===== config.mk =====
export PLATFORM = ihp-sg13g2
export DESIGN_NAME = reset_sequencer
export DESIGN_NICKNAME = d
export VERILOG_FILES = /design/src/rtl/reset_seq_pkg.sv /design/src/rtl/reset_sync.sv /design/src/rtl/reset_sequencer.sv
export SDC_FILE = /design/constraint.sdc
export NUM_CORES = 1
export LEC_CHECK = 0
export BUFFER_PORTS_ARGS = -buffer_cell sg13g2_buf_4
export CORE_MARGIN = 17
export CORE_UTILIZATION = 58
export CTS_CLUSTER_DIAMETER = 200
export DETAILED_ROUTE_END_ITERATION = 16
export PLACE_DENSITY = 0.8
export SYNTH_ARGS = -nofsm -noshare
export SYNTH_HDL_FRONTEND = slang
export SYNTH_SLANG_ARGS = --single-unit

===== constraint.sdc =====
create_clock -name clk_out -period 1.3 [get_ports clk_out]
set_input_delay 0.065 -clock clk_out [delete_from_list [all_inputs] [get_ports clk_out]]
set_output_delay 0.065 -clock clk_out [all_outputs]
set_load 0.005 [all_outputs]

===== src/rtl/reset_seq_pkg.sv =====
// Shared encodings for the reset sequencer: FSM states, reset-cause codes and a sizing helper.
package reset_seq_pkg;

  typedef enum logic [1:0] {
    StHold    = 2'b00,
    StRelease = 2'b01,
    StRun     = 2'b10,
    StSoft    = 2'b11
  } state_e;

  localparam logic [1:0] CAUSE_POR  = 2'b00;
  localparam logic [1:0] CAUSE_SOFT = 2'b01;
  localparam logic [1:0] CAUSE_WDT  = 2'b10;

  function automatic int unsigned max3(input int unsigned a, input int unsigned b,
                                       input int unsigned c);
    int unsigned m;
    m = (a > b) ? a : b;
    return (m > c) ? m : c;
  endfunction

endpackage


===== src/rtl/reset_sync.sv =====
// Async-assert / sync-release chain; sync_ok rises SYNC_STAGES edges after reset_n deasserts.
module reset_sync #(
  parameter int unsigned SYNC_STAGES = 2
) (
  input  logic clk_out,
  input  logic reset_n,
  output logic sync_ok
);

  logic [SYNC_STAGES-1:0] chain_q, chain_d;

  always_comb begin
    chain_d = {chain_q[SYNC_STAGES-2:0], 1'b1};
  end

  always_ff @(posedge clk_out or negedge reset_n) begin
    if (!reset_n) begin
      chain_q <= '0;
    end else begin
      chain_q <= chain_d;
    end
  end

  assign sync_ok = chain_q[SYNC_STAGES-1];

endmodule


===== src/rtl/reset_sequencer.sv =====
// Staged domain-reset sequencer with soft-reset handshake.
// Define RESET_SEQ_WDT_EN to add a watchdog that forces a soft reset when not kicked in RUN.
module reset_sequencer
  import reset_seq_pkg::*;
#(
  parameter int unsigned SYNC_STAGES = 2,
  parameter int unsigned HOLD_CYCLES = 16,
  parameter int unsigned NUM_STAGES  = 3,
  parameter int unsigned STAGE_GAP   = 4,
  parameter int unsigned WDT_CYCLES  = 1024
) (
  input  logic                  clk_out,
  input  logic                  reset_n,
  input  logic                  soft_req,
  input  logic                  wdt_kick,
  output logic                  soft_ack,
  output logic [NUM_STAGES-1:0] rst_n_out,
  output logic                  sys_ready,
  output logic [1:0]            cause
);

  localparam int unsigned CntW = $clog2(max3(HOLD_CYCLES, STAGE_GAP, WDT_CYCLES)) + 1;
  localparam int unsigned IdxW = $clog2(NUM_STAGES) + 1;

  logic sync_ok;

  reset_sync #(
    .SYNC_STAGES(SYNC_STAGES)
  ) u_reset_sync (
    .clk_out(clk_out),
    .reset_n(reset_n),
    .sync_ok(sync_ok)
  );

  state_e                state_q, state_d;
  logic [CntW-1:0]       cnt_q, cnt_d;
  logic [IdxW-1:0]       idx_q, idx_d;
  logic [NUM_STAGES-1:0] rst_q, rst_d;
  logic                  rdy_q, rdy_d;
  logic                  ack_q, ack_d;
  logic [1:0]            cause_q, cause_d;
  logic                  armed_q, armed_d;

`ifdef RESET_SEQ_WDT_EN
  logic [CntW-1:0]       wdt_q, wdt_d;
`else
  logic                  unused_wdt_kick;
  assign unused_wdt_kick = wdt_kick;
`endif

  always_comb begin
    state_d = state_q;
    cnt_d   = cnt_q;
    idx_d   = idx_q;
    rst_d   = rst_q;
    rdy_d   = rdy_q;
    ack_d   = 1'b0;
    cause_d = cause_q;
    // Re-arm only once the requester has dropped its level request.
    armed_d = armed_q | ~soft_req;
`ifdef RESET_SEQ_WDT_EN
    wdt_d   = '0;
`endif

    unique case (state_q)
      StHold: begin
        if (sync_ok) begin
          if (cnt_q == CntW'(HOLD_CYCLES - 1)) begin
            state_d = StRelease;
            cnt_d   = '0;
            idx_d   = '0;
          end else begin
            cnt_d = cnt_q + CntW'(1);
          end
        end
      end
      StRelease: begin
        if (cnt_q == CntW'(STAGE_GAP - 1)) begin
          cnt_d = '0;
          idx_d = idx_q + IdxW'(1);
          for (int unsigned i = 0; i < NUM_STAGES; i++) begin
            if (idx_q == IdxW'(i)) rst_d[i] = 1'b1;
          end
          if (idx_q == IdxW'(NUM_STAGES - 1)) begin
            state_d = StRun;
            rdy_d   = 1'b1;
          end
        end else begin
          cnt_d = cnt_q + CntW'(1);
        end
      end
      StRun: begin
        if (soft_req && armed_q) begin
          state_d = StSoft;
          rst_d   = '0;
          rdy_d   = 1'b0;
          ack_d   = 1'b1;
          armed_d = 1'b0;
          cause_d = CAUSE_SOFT;
        end
`ifdef RESET_SEQ_WDT_EN
        else if (!wdt_kick && (wdt_q == CntW'(WDT_CYCLES - 1))) begin
          state_d = StSoft;
          rst_d   = '0;
          rdy_d   = 1'b0;
          cause_d = CAUSE_WDT;
        end else begin
          wdt_d = wdt_kick ? '0 : wdt_q + CntW'(1);
        end
`endif
      end
      StSoft: begin
        state_d = StHold;
        cnt_d   = '0;
      end
      default: begin
        state_d = StHold;
      end
    endcase
  end

  always_ff @(posedge clk_out or negedge reset_n) begin
    if (!reset_n) begin
      state_q <= StHold;
      cnt_q   <= '0;
      idx_q   <= '0;
      rst_q   <= '0;
      rdy_q   <= 1'b0;
      ack_q   <= 1'b0;
      cause_q <= CAUSE_POR;
      armed_q <= 1'b1;
`ifdef RESET_SEQ_WDT_EN
      wdt_q   <= '0;
`endif
    end else begin
      state_q <= state_d;
      cnt_q   <= cnt_d;
      idx_q   <= idx_d;
      rst_q   <= rst_d;
      rdy_q   <= rdy_d;
      ack_q   <= ack_d;
      cause_q <= cause_d;
      armed_q <= armed_d;
`ifdef RESET_SEQ_WDT_EN
      wdt_q   <= wdt_d;
`endif
    end
  end

  assign soft_ack  = ack_q;
  assign rst_n_out = rst_q;
  assign sys_ready = rdy_q;
  assign cause     = cause_q;

endmodule


Word-level counts from Yosys, hierarchy flattened
Cells that the tools add are included.
{ "word_totals": {"ff_bits": 25, "in_bits": 4, "output_inout_bits": 7, "wordCells": 69} }
{ "classes": {"add_sub_neg": 2, "eq_ne": 14, "n_mux": 27, "bitwise": 2, "reduce_logical": 13} }
{ "op_table": {"columns": ["operator", "count"], "rows": [
  ["$mux W11", 3],
  ["$pmux W11 S3", 1],
  ["$reduce_and A4 Y1", 4],
  ["$mux W3", 5],
  ["$ne A2 B2 Y1 const B", 6],
  ["$pmux W3 S2", 2],
  ["$add A11 B1 Y11 const B", 1],
  ["$eq A11 B2 Y1 const B", 1],
  ["$eq A11 B4 Y1 const B", 1],
  ["$mux W2", 5],
  ["$mux W1", 9],
  ["$pmux W2 S4", 1],
  ["$reduce_and A5 Y1", 1],
  ["$eq A2 B2 Y1 const B", 2],
  ["$reduce_and A2 Y1", 2],
  ["$reduce_bool A2 Y1", 2],
  ["$add A3 B1 Y3 const B", 1],
  ["$eq A3 B1 Y1 const B", 1],
  ["$eq A3 B2 Y1 const B", 1],
  ["$logic_not A3 Y1", 1],
  ["$reduce_bool A3 Y1", 1],
  ["$eq A2 B1 Y1 const B", 1],
  ["$logic_not A2 Y1", 1],
  ["$ne A2 B1 Y1 const B", 1],
  ["4 further kinds", 4]
]} }

Logic depth before layout (Yosys ltp)
Gate-level depths: netlist of run 1.
{ "depth": {"word_depth": 4, "mapped_depth": 6} }

Modules after synthesis
From an unflattened synthesis of run 1, not the netlist that was laid out.
{ "hier_totals": {"hier_cells": 139, "hier_area_um2": 2264.3} }
{ "by_module_without_submodules": {"columns": ["module", "n_inst", "cells_each", "area_per_inst_um2", "seq_area_each_um2"], "rows": [
  ["reset_sequencer", 1, 136, 2159.1, 1077.8],
  ["reset_sync", 1, 3, 105.2, 98.0]
]} }

Worst setup path after synthesis of run 1
No wires, ideal clock.
{ "synth_path": {"path_type": "flip-flop to flip-flop", "start": "register cnt_q[1]", "end": "register idx_q[2]", "setup_time_ps": 122, "t_arrival_ps": 869, "t_required_ps": 1178, "slack_ps": 309, "path_stages_with_launch": 5, "n_path_buf": 0, "cell_sequence": "dfrbpq_1 nand4_1 or3_1 a21oi_1 mux2_1"} }
{ "synth_via": {"elab_chain_len": 3, "elab_cells_between_ends": 5} }
{ "synth_rtl": {"columns": ["element", "line_no", "text"], "rows": [
  ["start, declared", "reset_sequencer.sv:36", "logic [CntW-1:0] cnt_q, cnt_d;"],
  ["start signal, assigned", "reset_sequencer.sv:137", "cnt_q <= cnt_d;"],
  ["$eq A11 B2 Y1 / $eq A11 B4 Y1 (equally long branches)", "reset_sequencer.sv:78, reset_sequencer.sv:68", null],
  ["$ne A2 B2 Y1 (no source line)", null, null],
  ["$reduce_and A4 Y1 (no source line) (*)", null, null],
  ["end signal, assigned", "reset_sequencer.sv:138", "idx_q <= idx_d;"],
  ["end, declared", "reset_sequencer.sv:37", "logic [IdxW-1:0] idx_q, idx_d;"]
]} }
Mark *: on every way between the ends. The rest lies on a longest branch, timed or not.
A chain may end at the register's enable or synchronous reset.

Worst setup path in the final report of run 1
{ "layout_path": {"start": "register cnt_q[0]", "end": "register rst_q[2] (netlist: rst_n_out[2])"} }
{ "layout_via": {"elab_chain_len": 3} }
{ "layout_rtl": {"columns": ["element", "line_no", "text"], "rows": [
  ["$eq A11 B2 Y1", "reset_sequencer.sv:78", "if (cnt_q == CntW'(STAGE_GAP - 1)) begin"],
  ["$ne A2 B2 Y1 (no source line)", null, null],
  ["$reduce_and A4 Y1 (no source line)", null, null],
  ["end signal, assigned", "reset_sequencer.sv:139", "rst_q <= rst_d;"],
  ["end, declared", "reset_sequencer.sv:38", "logic [NUM_STAGES-1:0] rst_q, rst_d;"]
]} }
No other way between the ends.

==> impl_metrics.ini, run 1 <==
[clock_network]
post_cts_resize_count = 0
post_cts.repair.setup_buffers = 0
cell_at_the_root_of_the_clock_tree = sg13g2_buf_2
cts_tree = built
cts.path.max_buffers = 2
htree_levels = 2
clkSlewWorstSetupHoldPaths_ns = 0.08
numCtsBuffers = 5
ctsHoldBuffers = 0
clk-insertion-delay-late_ns = 0.21
clock_sink_count = 24

[logic_synthesis]
synth_top_cell_area_share_pct = 50.7
syn_avg_cell_area_sq_um = 16.5
synth.largest_area_cell = sg13g2_dfrbpq_1
synth.ff_latch_count = 24
synth_sequential_area_ratio_pct = 50.7
synth_nets = 145
yosysUniqueCellTypes = 27
synth.cell_area_sq_um = 2320
synth.area.top_cells = sg13g2_dfrbpq_1, sg13g2_mux2_1, sg13g2_a21oi_1
ys_warn_count = 1
synth_cells = 141

[placed_design]
placed_cell_area_sq_um = 2440
post-dp-hpwl_microns = 2800
final_estimated_routing_congestion_in_global_placement = 0.463
dpl_worst_slack_ns = 0.214
numPortBuffers = 8

[setup_path]
timing.critical_path.fanout_max = 8
critPathTopFamily = simple AND/OR/NAND/NOR gates
crit-reg2reg-launch = cnt_q[0]$_DFFE_PN0P_
worstSetupEndpointType = flip-flop
cp_slowest_stage_delay_ns = 0.30
crit_slowest_cell = sg13g2_nor4_1
crit_path_cell_trace = nand2_1 -> nor4_1 -> nand4_1 -> o21ai_1
worst_ep_required_time_ns = 1.38
worstRegToRegCells = 4
critical_path_cell_count = 4
cp_class = reg -> reg
critPathLaunchType = flip-flop
critPathBufInv = 0
critical_path_arrival_ns = 1.25
crit_path_start = cnt_q[0]$_DFFE_PN0P_

[layout]
number_of_inserted_filler_cells_in_the_final_layout = 195
areaGrowthSynthToFinish_pct = 7.27
num_antenna_cells = 0
nets = 162
finish.instance_area_sq_um = 2490
finalCoreUtilization_pct = 65.5
share_of_post_route_cells_with_drive_strength_above_1_pct = 12.2

[detailed_routing]
post_drt_wl_per_cell_microns = 24.3
first_pass_iters = 4
detail_route.wirelength_microns = 3790
route.detailed.vias_per_inst = 6.59
drc = 0
drt_iter0_markers = 65
vias = 1028
drt.antenna.violating_nets = 0

[floorplanning]
core_region_area_sq_um = 3800
ios = 11
fp.dieArea_sq_um = 9460
placementRows = 16
well_tap_count = 0
floorplan.die.width_microns = 97.3
die-height_microns = 97.3
floorplan.initialDensity_pct = 61.0

[sta]
fmax_mhz = 856
final-max-slew-violation-count = 0
drv_fanout = 0
final-setup-viol-count = 0
fin_worst_hold_slack_ns = 0.0178
max-slew-margin-rel_pct = 87.9
tightestPinTransition_ns = 0.303
timing.final.hold_violations = 0
grt_setup_unrepaired = no
final.setup.tns_ns = 0
fin_crit_ns = 1.17
clock-skew-final_ns = 0.0134
timing.final.ws_setup_ns = 0.132
final_cycle_share_pct = 89.9

[grt]
number_of_global_route_vias_before_repair = 1020
grt_antenna_before_repair = 0
gr-usage-all-layers_pct = 6.23
largest_net_degree_at_the_start_of_global_routing = 9
grt_pass1_wl_microns = 6290
grt_overflow_total = 0

[power]
power_density_nw_per_um2 = 859
leakage_uw = 0.0924
max-vdd-ir-drop_uv = 7910

[status]
outcome = completed

[run]
max_cap_viol_count = 0

[min_path]
hold_depth = 3
min-delay-start = soft_req
min_path_type = in -> reg
==> stage by stage <==
stage | instances | total power, uW
2_1_floorplan | 141 | 1720
3_3_place_gp | 151 | 1870
3_5_place_dp | 151 | 1920
4_1_cts | 156 | 2140
5_1_grt | 156 | 2250
6_report | 156 | 2140
==> worst min-delay path, stage by stage <==
cell and delay (ns):
sg13g2_buf_4 0.06, sg13g2_o21ai_1 0.04, sg13g2_inv_1 0.03
==> layout by cell type (no fill, tap or decap), types with 3 or more instances in the layout <==
| cell | n |
|---|---|
| sg13g2_dfrbpq_1 | 24 |
| sg13g2_a21oi_1 | 13 |
| sg13g2_inv_1 | 11 |
| sg13g2_o21ai_1 | 10 |
| sg13g2_buf_1 | 9 |
| sg13g2_nor2_1 | 8 |
| sg13g2_nor3_1 | 8 |
| sg13g2_mux2_1 | 8 |
| sg13g2_buf_4 | 8 |
| sg13g2_nor2b_1 | 7 |
| sg13g2_nand2_1 | 7 |
| sg13g2_nand2b_1 | 5 |
| sg13g2_nand3_1 | 5 |
| sg13g2_buf_2 | 5 |
| sg13g2_nand4_1 | 4 |
| sg13g2_or3_1 | 4 |
| sg13g2_a21o_1 | 3 |
| sg13g2_nor4_1 | 3 |
==> layout make-up <==
class                   count  area (sq um)  area share [%]
inverters                  11          59.9            2.41
flip-flops and latches     24          1180            47.2
clock buffers               5          45.4            1.82
repair buffers             17           181            7.29
tie cells                   2          14.5           0.583
multi-input cells          97          1010            40.7
==> power by group <==
group / switching (uW) / total (uW) / internal (uW)
clock network: 149 / 226 / 77.1
logic: 252 / 485 / 233
registers: 167 / 1430 / 1260
total: 568 / 2140 / 1570
==> cells by family after synthesis <==
group           after synthesis  synth area share [%]
buf+inv                      18                  5.08
simple gates                 62                  26.3
compound gates               27                  11.1
other cells                   2                 0.625
mux                           8                  6.25
flops                        24                  50.7
==> layer usage <==
layer	GRT usage, %	routed length, microns	share of wire, %
Metal5	0	0	0
Metal4	0	100	2.6
Metal3	8.67	1540	41
Metal2	17.4	2150	57
==> worst paths after layout <==
path,end,slack (ns)
max in group asynchronous,idx_q[1]$_DFFE_PN0P_,0.83
worst max register to register,rst_n_out[2]$_DFFE_PN0P_,0.13
worst min register to register,u_reset_sync.chain_q[1]$_DFF_PN0_,0.21
worst max-delay path,rst_n_out[2]$_DFFE_PN0P_,0.13
min in group asynchronous,cnt_q[0]$_DFFE_PN0P_,0.05
worst min-delay path,armed_q$_DFF_PN1_,0.02
==> cells in the mapped netlist <==
| master | instances |
|---|---|
| sg13g2_nand2_2 | 2 |
| sg13g2_a21oi_1 | 13 |
| sg13g2_nor2b_1 | 7 |
| sg13g2_a21o_1 | 3 |
| sg13g2_nand4_1 | 4 |
| sg13g2_dfrbpq_1 | 24 |
| sg13g2_inv_1 | 11 |
| sg13g2_tiehi | 1 |
| sg13g2_nand3b_1 | 1 |
| sg13g2_and4_1 | 2 |
| sg13g2_nand2_1 | 7 |
| sg13g2_or2_2 | 1 |
| sg13g2_a22oi_1 | 1 |
| sg13g2_tielo | 1 |
| sg13g2_nand2b_1 | 5 |
| sg13g2_nor3_2 | 2 |
| sg13g2_nor4_1 | 3 |
| sg13g2_o21ai_1 | 10 |
| sg13g2_or3_1 | 4 |
| sg13g2_nor4_2 | 1 |
| sg13g2_buf_1 | 3 |
| sg13g2_buf_2 | 4 |
| sg13g2_nor2_1 | 8 |
| sg13g2_nand3_1 | 5 |
| sg13g2_nor3_1 | 8 |
| sg13g2_mux2_1 | 8 |
| sg13g2_and2_1 | 2 |
==> state kept, by name, summed over array words and instances, names as in the netlist <==
signal and flops:
rst_n_out 3, idx_q 3, u_reset_sync.chain_q 2, state_q 2, cnt_q 11, cause 1
armed_q 1, soft_ack 1
No activity file was read; power rests on OpenSTA's default activity.
==> inputs of run 2 (changes only) <==
ABC_AREA = 1   (was not set)
==> run 2 against run 1 <==
  * Synthesized area down 3.5%
  * Utilization increased by 3.0 points
  * Clock skew is 0.0081 ns lower
  * Clock-buffer cell count is the same
  * Largest cell class unchanged
==> impl_metrics.ini, run 2 <==
[layout]
share_of_post_route_cells_with_drive_strength_above_1_pct = 20.4
layout.cells.most_common = sg13g2_dfrbpq_1
largest_register_ff_count = 11
areaGrowthSynthToFinish_pct = 6.48
regMostFlops = cnt_q
nets = 163
layout_common_cells = sg13g2_dfrbpq_1, sg13g2_inv_1, sg13g2_nand2_1
num_antenna_cells = 0
finish.cell_count_without_fillers = 157

[sta]
fin_crit_ns = 0.991
max-slew-margin-rel_pct = 90.9
final_cycle_share_pct = 76.2
clock-skew-final_ns = 0.00524
final-setup-viol-count = 0
tightestPinTransition_ns = 0.228
drv_fanout = 0
final.setup.tns_ns = 0
grt_setup_unrepaired = no
fmax_mhz = 1010
final-max-slew-violation-count = 0
timing.final.hold_violations = 0

[setup_path]
r2r_slack_ns = 0.31
critPathTopFamily = simple AND/OR/NAND/NOR gates
critical_path_cell_count = 6
worstSetupEndpointType = flip-flop
crit_path_cell_trace = nand2_2 -> nor2_2 -> nand2_2 -> nor3_2 -> a21oi_1 -> nor3_2
timing.critical_path.fanout_max = 5
cp_slowest_stage_delay_ns = 0.25
critPathBufInv = 0
crit_slowest_cell = sg13g2_dfrbpq_1
worst_ep_required_time_ns = 1.36
critPathLaunchType = flip-flop
worstRegToRegCells = 6
critical_path_arrival_ns = 1.05
cp_class = reg -> reg

[grt]
number_of_global_route_vias_before_repair = 958
gr-usage-all-layers_pct = 5.06
grt_antenna_before_repair = 0
grt_pass1_wl_microns = 5170
largest_net_degree_at_the_start_of_global_routing = 9
grt_overflow_total = 0

[clock_network]
clock_sink_count = 24
ctsHoldBuffers = 0
cts_tree = built
post_cts_resize_count = 0
htree_levels = 2
numCtsBuffers = 5
post_cts.repair.setup_buffers = 0
clk-insertion-delay-late_ns = 0.19
cell_at_the_root_of_the_clock_tree = sg13g2_buf_2
clkSlewWorstSetupHoldPaths_ns = 0.07
cts.path.max_buffers = 2

[logic_synthesis]
synth.largest_area_cell = sg13g2_dfrbpq_1
yosys.cell_count.top_type = sg13g2_dfrbpq_1
post_synth_xor_area_fraction_pct = 1.94
synth.ff_latch_count = 24
syn_avg_cell_area_sq_um = 15.5
ys_warn_count = 1
post_synth_and_or_nand_nor_area_fraction_pct = 29.4
synth-compound-area-share_pct = 8.59
synth_top_cells_by_count = sg13g2_dfrbpq_1, sg13g2_inv_1, sg13g2_nand2_1
synth.cell_area_sq_um = 2240
synth_sequential_area_ratio_pct = 52.5
synth_nets = 148
synth_top_cell_area_share_pct = 52.5
yosysUniqueCellTypes = 24
synth_mux_area_share_pct = 0
synth-main-ff-cell = sg13g2_dfrbpq_1
synth_cells = 144
synth.area.top_cells = sg13g2_dfrbpq_1, sg13g2_nand2_1, sg13g2_nor2_1
combinational_family_with_the_most_area_after_synthesis = simple AND/OR/NAND/NOR gates

[floorplanning]
die-height_microns = 96.1
well_tap_count = 0
floorplan.die.width_microns = 96.1
fp.dieArea_sq_um = 9240
floorplan.initialDensity_pct = 64.3
ios = 11
core_region_area_sq_um = 3480
placementRows = 15

[detailed_routing]
first_pass_iters = 4
metal4WireLength_microns = 40
post_drt_wl_per_cell_microns = 18.9
wl_metal2_microns = 1580
route.detailed.vias_per_inst = 5.80
drt_iter0_markers = 69
vias = 911
drc = 0
route.metal3.wl_microns = 1320
drt.antenna.violating_nets = 0
detail_route.wirelength_microns = 2960

[placed_design]
post-dp-hpwl_microns = 2370
dpl.cell_count = 152
final_estimated_routing_congestion_in_global_placement = 0.478
numPortBuffers = 8

[min_path]
min_path_type = in -> async

[power]
max-vdd-ir-drop_uv = 5770
leakage_uw = 0.0803
cell_internal_pwr_uw = 1490
power_frac_comb_pct = 22.1
switchingPower_uw = 486
power_density_nw_per_um2 = 828
power_frac_seq_pct = 67.2
sw_frac_of_total_pct = 24.6
clock_power_share_pct = 10.7

[status]
outcome = completed

[run]
max_cap_viol_count = 0
## run 2: changes by cell type after synthesis, sizes merged, moves of 4 or more
cell | before | now
nand3 | 5 | 10
nand2 | 9 | 23
nor2 | 8 | 19
buf | 7 | 3
mux2 | 8 | 0
inv | 11 | 20
nand2b | 5 | 1
nand4 | 4 | 0
nor2b | 7 | 1
or3 | 4 | 0
## run 2: area by class of cell
cell class / count / area (sq um)
Sequential cell: 24 / 1180
Fill cell: 169 / 1100
Multi-Input combinational cell: 95 / 894
Timing Repair Buffer: 11 / 138
Inverter: 20 / 116
Clock buffer: 5 / 45.4
Tie cell: 2 / 14.5
## run 2: path summary, 6_finish.rpt
check | endpoint | from
min | cnt_q[10]$_DFFE_PN0P_ | reset_n
min in group clk_out | armed_q$_DFF_PN1_ | soft_req
max | cnt_q[8]$_DFFE_PN0P_ | cnt_q[2]$_DFFE_PN0P_
max reg2reg | cnt_q[8]$_DFFE_PN0P_ | cnt_q[2]$_DFFE_PN0P_
max in group asynchronous | cnt_q[1]$_DFFE_PN0P_ | reset_n
min reg2reg | u_reset_sync.chain_q[1]$_DFF_PN0_ | u_reset_sync.chain_q[0]$_DFF_PN0_
## run 2: routing by layer
metal	global-route usage [%]	vias to the layer above	share of wire, %
Metal5	0	-	0.57
Metal3	8.27	6	45
Metal1	-	503	-
Metal4	0	3	1.4
Metal2	12.5	399	53
## run 2: logic make-up (layout without fill, tap and decap cells)
kind of cell / after synthesis / count (layout)
buf+inv: 23 / 36
other cells: 2 / 2
flops: 24 / 24
simple gates: 72 / 72
compound gates: 20 / 20
xor+xnor: 3 / 3
## run 2: power by group through the flow
stage / combinational [uW] / sequential [uW] / clock [uW]
3_5_place_dp: 437 / 1350 / 0
3_3_place_gp: 419 / 1340 / 0
2_1_floorplan: 329 / 1310 / 0
6_report: 436 / 1330 / 211
5_1_grt: 492 / 1340 / 250
4_1_cts: 440 / 1330 / 218
## run 2: stage by stage
| step | instance area, sq um | worst slack, ns | utilization [%] | total power, uW | hold WS [ns] |
|---|---|---|---|---|---|
| floorplan | 2240 | 0.473 | - | 1640 | 0.162 |
| global placement | 2340 | 0.367 | 67.1 | 1760 | 0.186 |
| detailed placement | 2340 | 0.343 | 67.1 | 1780 | 0.189 |
| CTS | 2380 | 0.301 | 68.4 | 1990 | 0.0715 |
| global route | 2380 | 0.195 | 68.4 | 2090 | 0.0508 |
| finish | 2380 | 0.309 | 68.4 | 1970 | 0.0770 |
==> inputs of run 3 (changes only) <==
clock period = 1 ns   (was 1.3 ns; I/O delays follow)
==> run 3 against run 2 <==
  * Critical path depth rose by 2
  * Clock-buffer cell count did not move
  * Clock power rose by 31%
  * Design area rose by 5.5%
  * Largest power group unchanged
  * Critical endpoint is now idx_q[2]$_DFFE_PN0P_
  * First-iteration DRC count fell by 41%
  * Non-clock buffer count rose by 11
  * Utilization rose by 3.8 points
==> impl_metrics.ini, run 3 (synthesized netlist as in run 2, its figures left out) <==
[placed_design]
post-dp-hpwl_microns = 2500
final_estimated_routing_congestion_in_global_placement = 0.478
dpl.cell_count = 155
numPortBuffers = 8

[setup_path]
critPathBufInv = 1
critPathLaunchType = flip-flop
worst_ep_required_time_ns = 1.09
critical_path.most_common_cell = sg13g2_nand2_2
crit_path_cell_trace = nand2_2 -> nor2_2 -> buf_2 -> nand2_2 -> a21oi_2 -> nand2_2 -> nand2_1 -> nand2_1
cp_class = reg -> reg
worstSetupEndpointType = flip-flop
critPathTopFamily = simple AND/OR/NAND/NOR gates
cp_slowest_stage_delay_ns = 0.20
critical_path_arrival_ns = 1.02
crit_slowest_cell = sg13g2_dfrbpq_2
timing.critical_path.fanout_max = 4

[detailed_routing]
drc = 0
vias = 988
first_pass_iters = 4
drt.antenna.violating_nets = 0
detail_route.wirelength_microns = 3300
route.detailed.vias_per_inst = 5.88
post_drt_wl_per_cell_microns = 19.6
drt_iter0_markers = 41

[layout]
regMostFlops = cnt_q
layout.cells.most_common = sg13g2_inv_1
num_antenna_cells = 0
multiInputGateArea_sq_um = 924
areaGrowthSynthToFinish_pct = 12.3
nets = 174
number_of_inserted_filler_cells_in_the_final_layout = 170
layout_common_cells = sg13g2_inv_1, sg13g2_dfrbpq_1, sg13g2_nor2_1, sg13g2_nand2_1, sg13g2_buf_1
seqCellArea_sq_um = 1190
largest_register_ff_count = 11
finalCoreUtilization_pct = 72.2
share_of_post_route_cells_with_drive_strength_above_1_pct = 29.8
finish.cell_count_without_fillers = 168

[sta]
clock-skew-final_ns = 0.00500
final.setup.tns_ns = 0
final_cycle_share_pct = 93.6
drv_fanout = 0
grt_setup_unrepaired = yes
timing.final.hold_violations = 0
max-slew-margin-rel_pct = 90.8
tightestPinTransition_ns = 0.230
fmax_mhz = 1070
final-setup-viol-count = 0
fin_crit_ns = 0.936
final-max-slew-violation-count = 0

[clock_network]
clk-insertion-delay-late_ns = 0.19
numCtsBuffers = 5
cts_tree = built
cell_at_the_root_of_the_clock_tree = sg13g2_buf_2
cts.path.max_buffers = 2
clkSlewWorstSetupHoldPaths_ns = 0.07
clock_sink_count = 24
htree_levels = 2

[grt]
number_of_global_route_vias_before_repair = 930
grt_overflow_total = 0
largest_net_degree_at_the_start_of_global_routing = 9
grt_antenna_before_repair = 0
gr-usage-all-layers_pct = 5.37
grt_pass1_wl_microns = 5390

[floorplanning]
core_region_area_sq_um = 3480
ios = 11
floorplan.die.width_microns = 96.1
die-height_microns = 96.1
fp.dieArea_sq_um = 9240
well_tap_count = 0
placementRows = 15
floorplan.initialDensity_pct = 64.3

[min_path]
min_path_type = in -> async

[power]
report.power.total_uw = 2680
power_density_nw_per_um2 = 1060
max-vdd-ir-drop_uv = 8910
leakage_uw = 0.0712

[status]
outcome = completed

[run]
max_cap_viol_count = 0
## run 3: worst register-to-register path, stage by stage (launching register included)
cell and delay (ns):
sg13g2_dfrbpq_2 0.20, sg13g2_nand2_2 0.08, sg13g2_nor2_2 0.10, sg13g2_buf_2 0.10, sg13g2_nand2_2 0.06, sg13g2_a21oi_2 0.12, sg13g2_nand2_2 0.09, sg13g2_nand2_1 0.04
sg13g2_nand2_1 0.04
## run 3: timing repair
| action | in CTS | in global routing |
|---|---|---|
| pin swaps | 2 | 4 |
| resized for setup | 1 | 16 |
| hold buffers | 0 | 0 |
| endpoints found under the setup margin | 1 | 12 |
| setup buffers | 4 | 4 |
## run 3: cell type report
cell class | instances | share of cell area (%)
inverter | 20 | 4.69
sequential | 24 | 47.4
multi-input combinational | 95 | 36.7
clock buffer | 5 | 1.80
tie | 2 | 0.577
timing repair buffer | 22 | 8.80
## run 3: path summary, 6_finish.rpt
kind                                              startpoint                                 to  slack (ns)  depth (start not counted)
setup / recovery                        cnt_q[1]$_DFFE_PN0P_               idx_q[2]$_DFFE_PN0P_        0.06                          8
max in group asynchronous                            reset_n             state_q[1]$_DFFE_PN0P_        0.65                          2
setup reg to reg                        cnt_q[1]$_DFFE_PN0P_               idx_q[2]$_DFFE_PN0P_        0.06                          8
min in group clk_out                                soft_req                  armed_q$_DFF_PN1_        0.06                          3
hold reg to reg            u_reset_sync.chain_q[0]$_DFF_PN0_  u_reset_sync.chain_q[1]$_DFF_PN0_        0.21                          0
hold / removal                                       reset_n  u_reset_sync.chain_q[0]$_DFF_PN0_        0.06                          1
## run 3: layer usage
layer / part of all wire, % / wire [microns] / vias up / GRT usage [%]
Metal2: 54 / 1770 / 420 / 14.0
Metal5: 0.061 / 2 / - / 0
Metal4: 3.8 / 125 / 2 / 0
Metal1: - / - / 531 / -
Metal3: 43 / 1400 / 35 / 8.19
## run 3: metrics by stage
step / hold slack, ns / setup slack, ns / instance area (sq um)
after global placement: 0.186 / 0.0943 / 2360
after CTS: 0.0506 / 0.0274 / 2440
after floorplan: 0.147 / 0.173 / 2240
after detailed placement: 0.194 / -0.00837 / 2360
after global routing: 0.0300 / -0.0265 / 2510
final: 0.0556 / 0.0639 / 2510
## run 3: power by group
| part | switching, uW | total, uW | internal, uW |
|---|---|---|---|
| Clock | 177 | 277 | 100 |
| Combinational | 352 | 649 | 297 |
| Sequential | 139 | 1750 | 1610 |
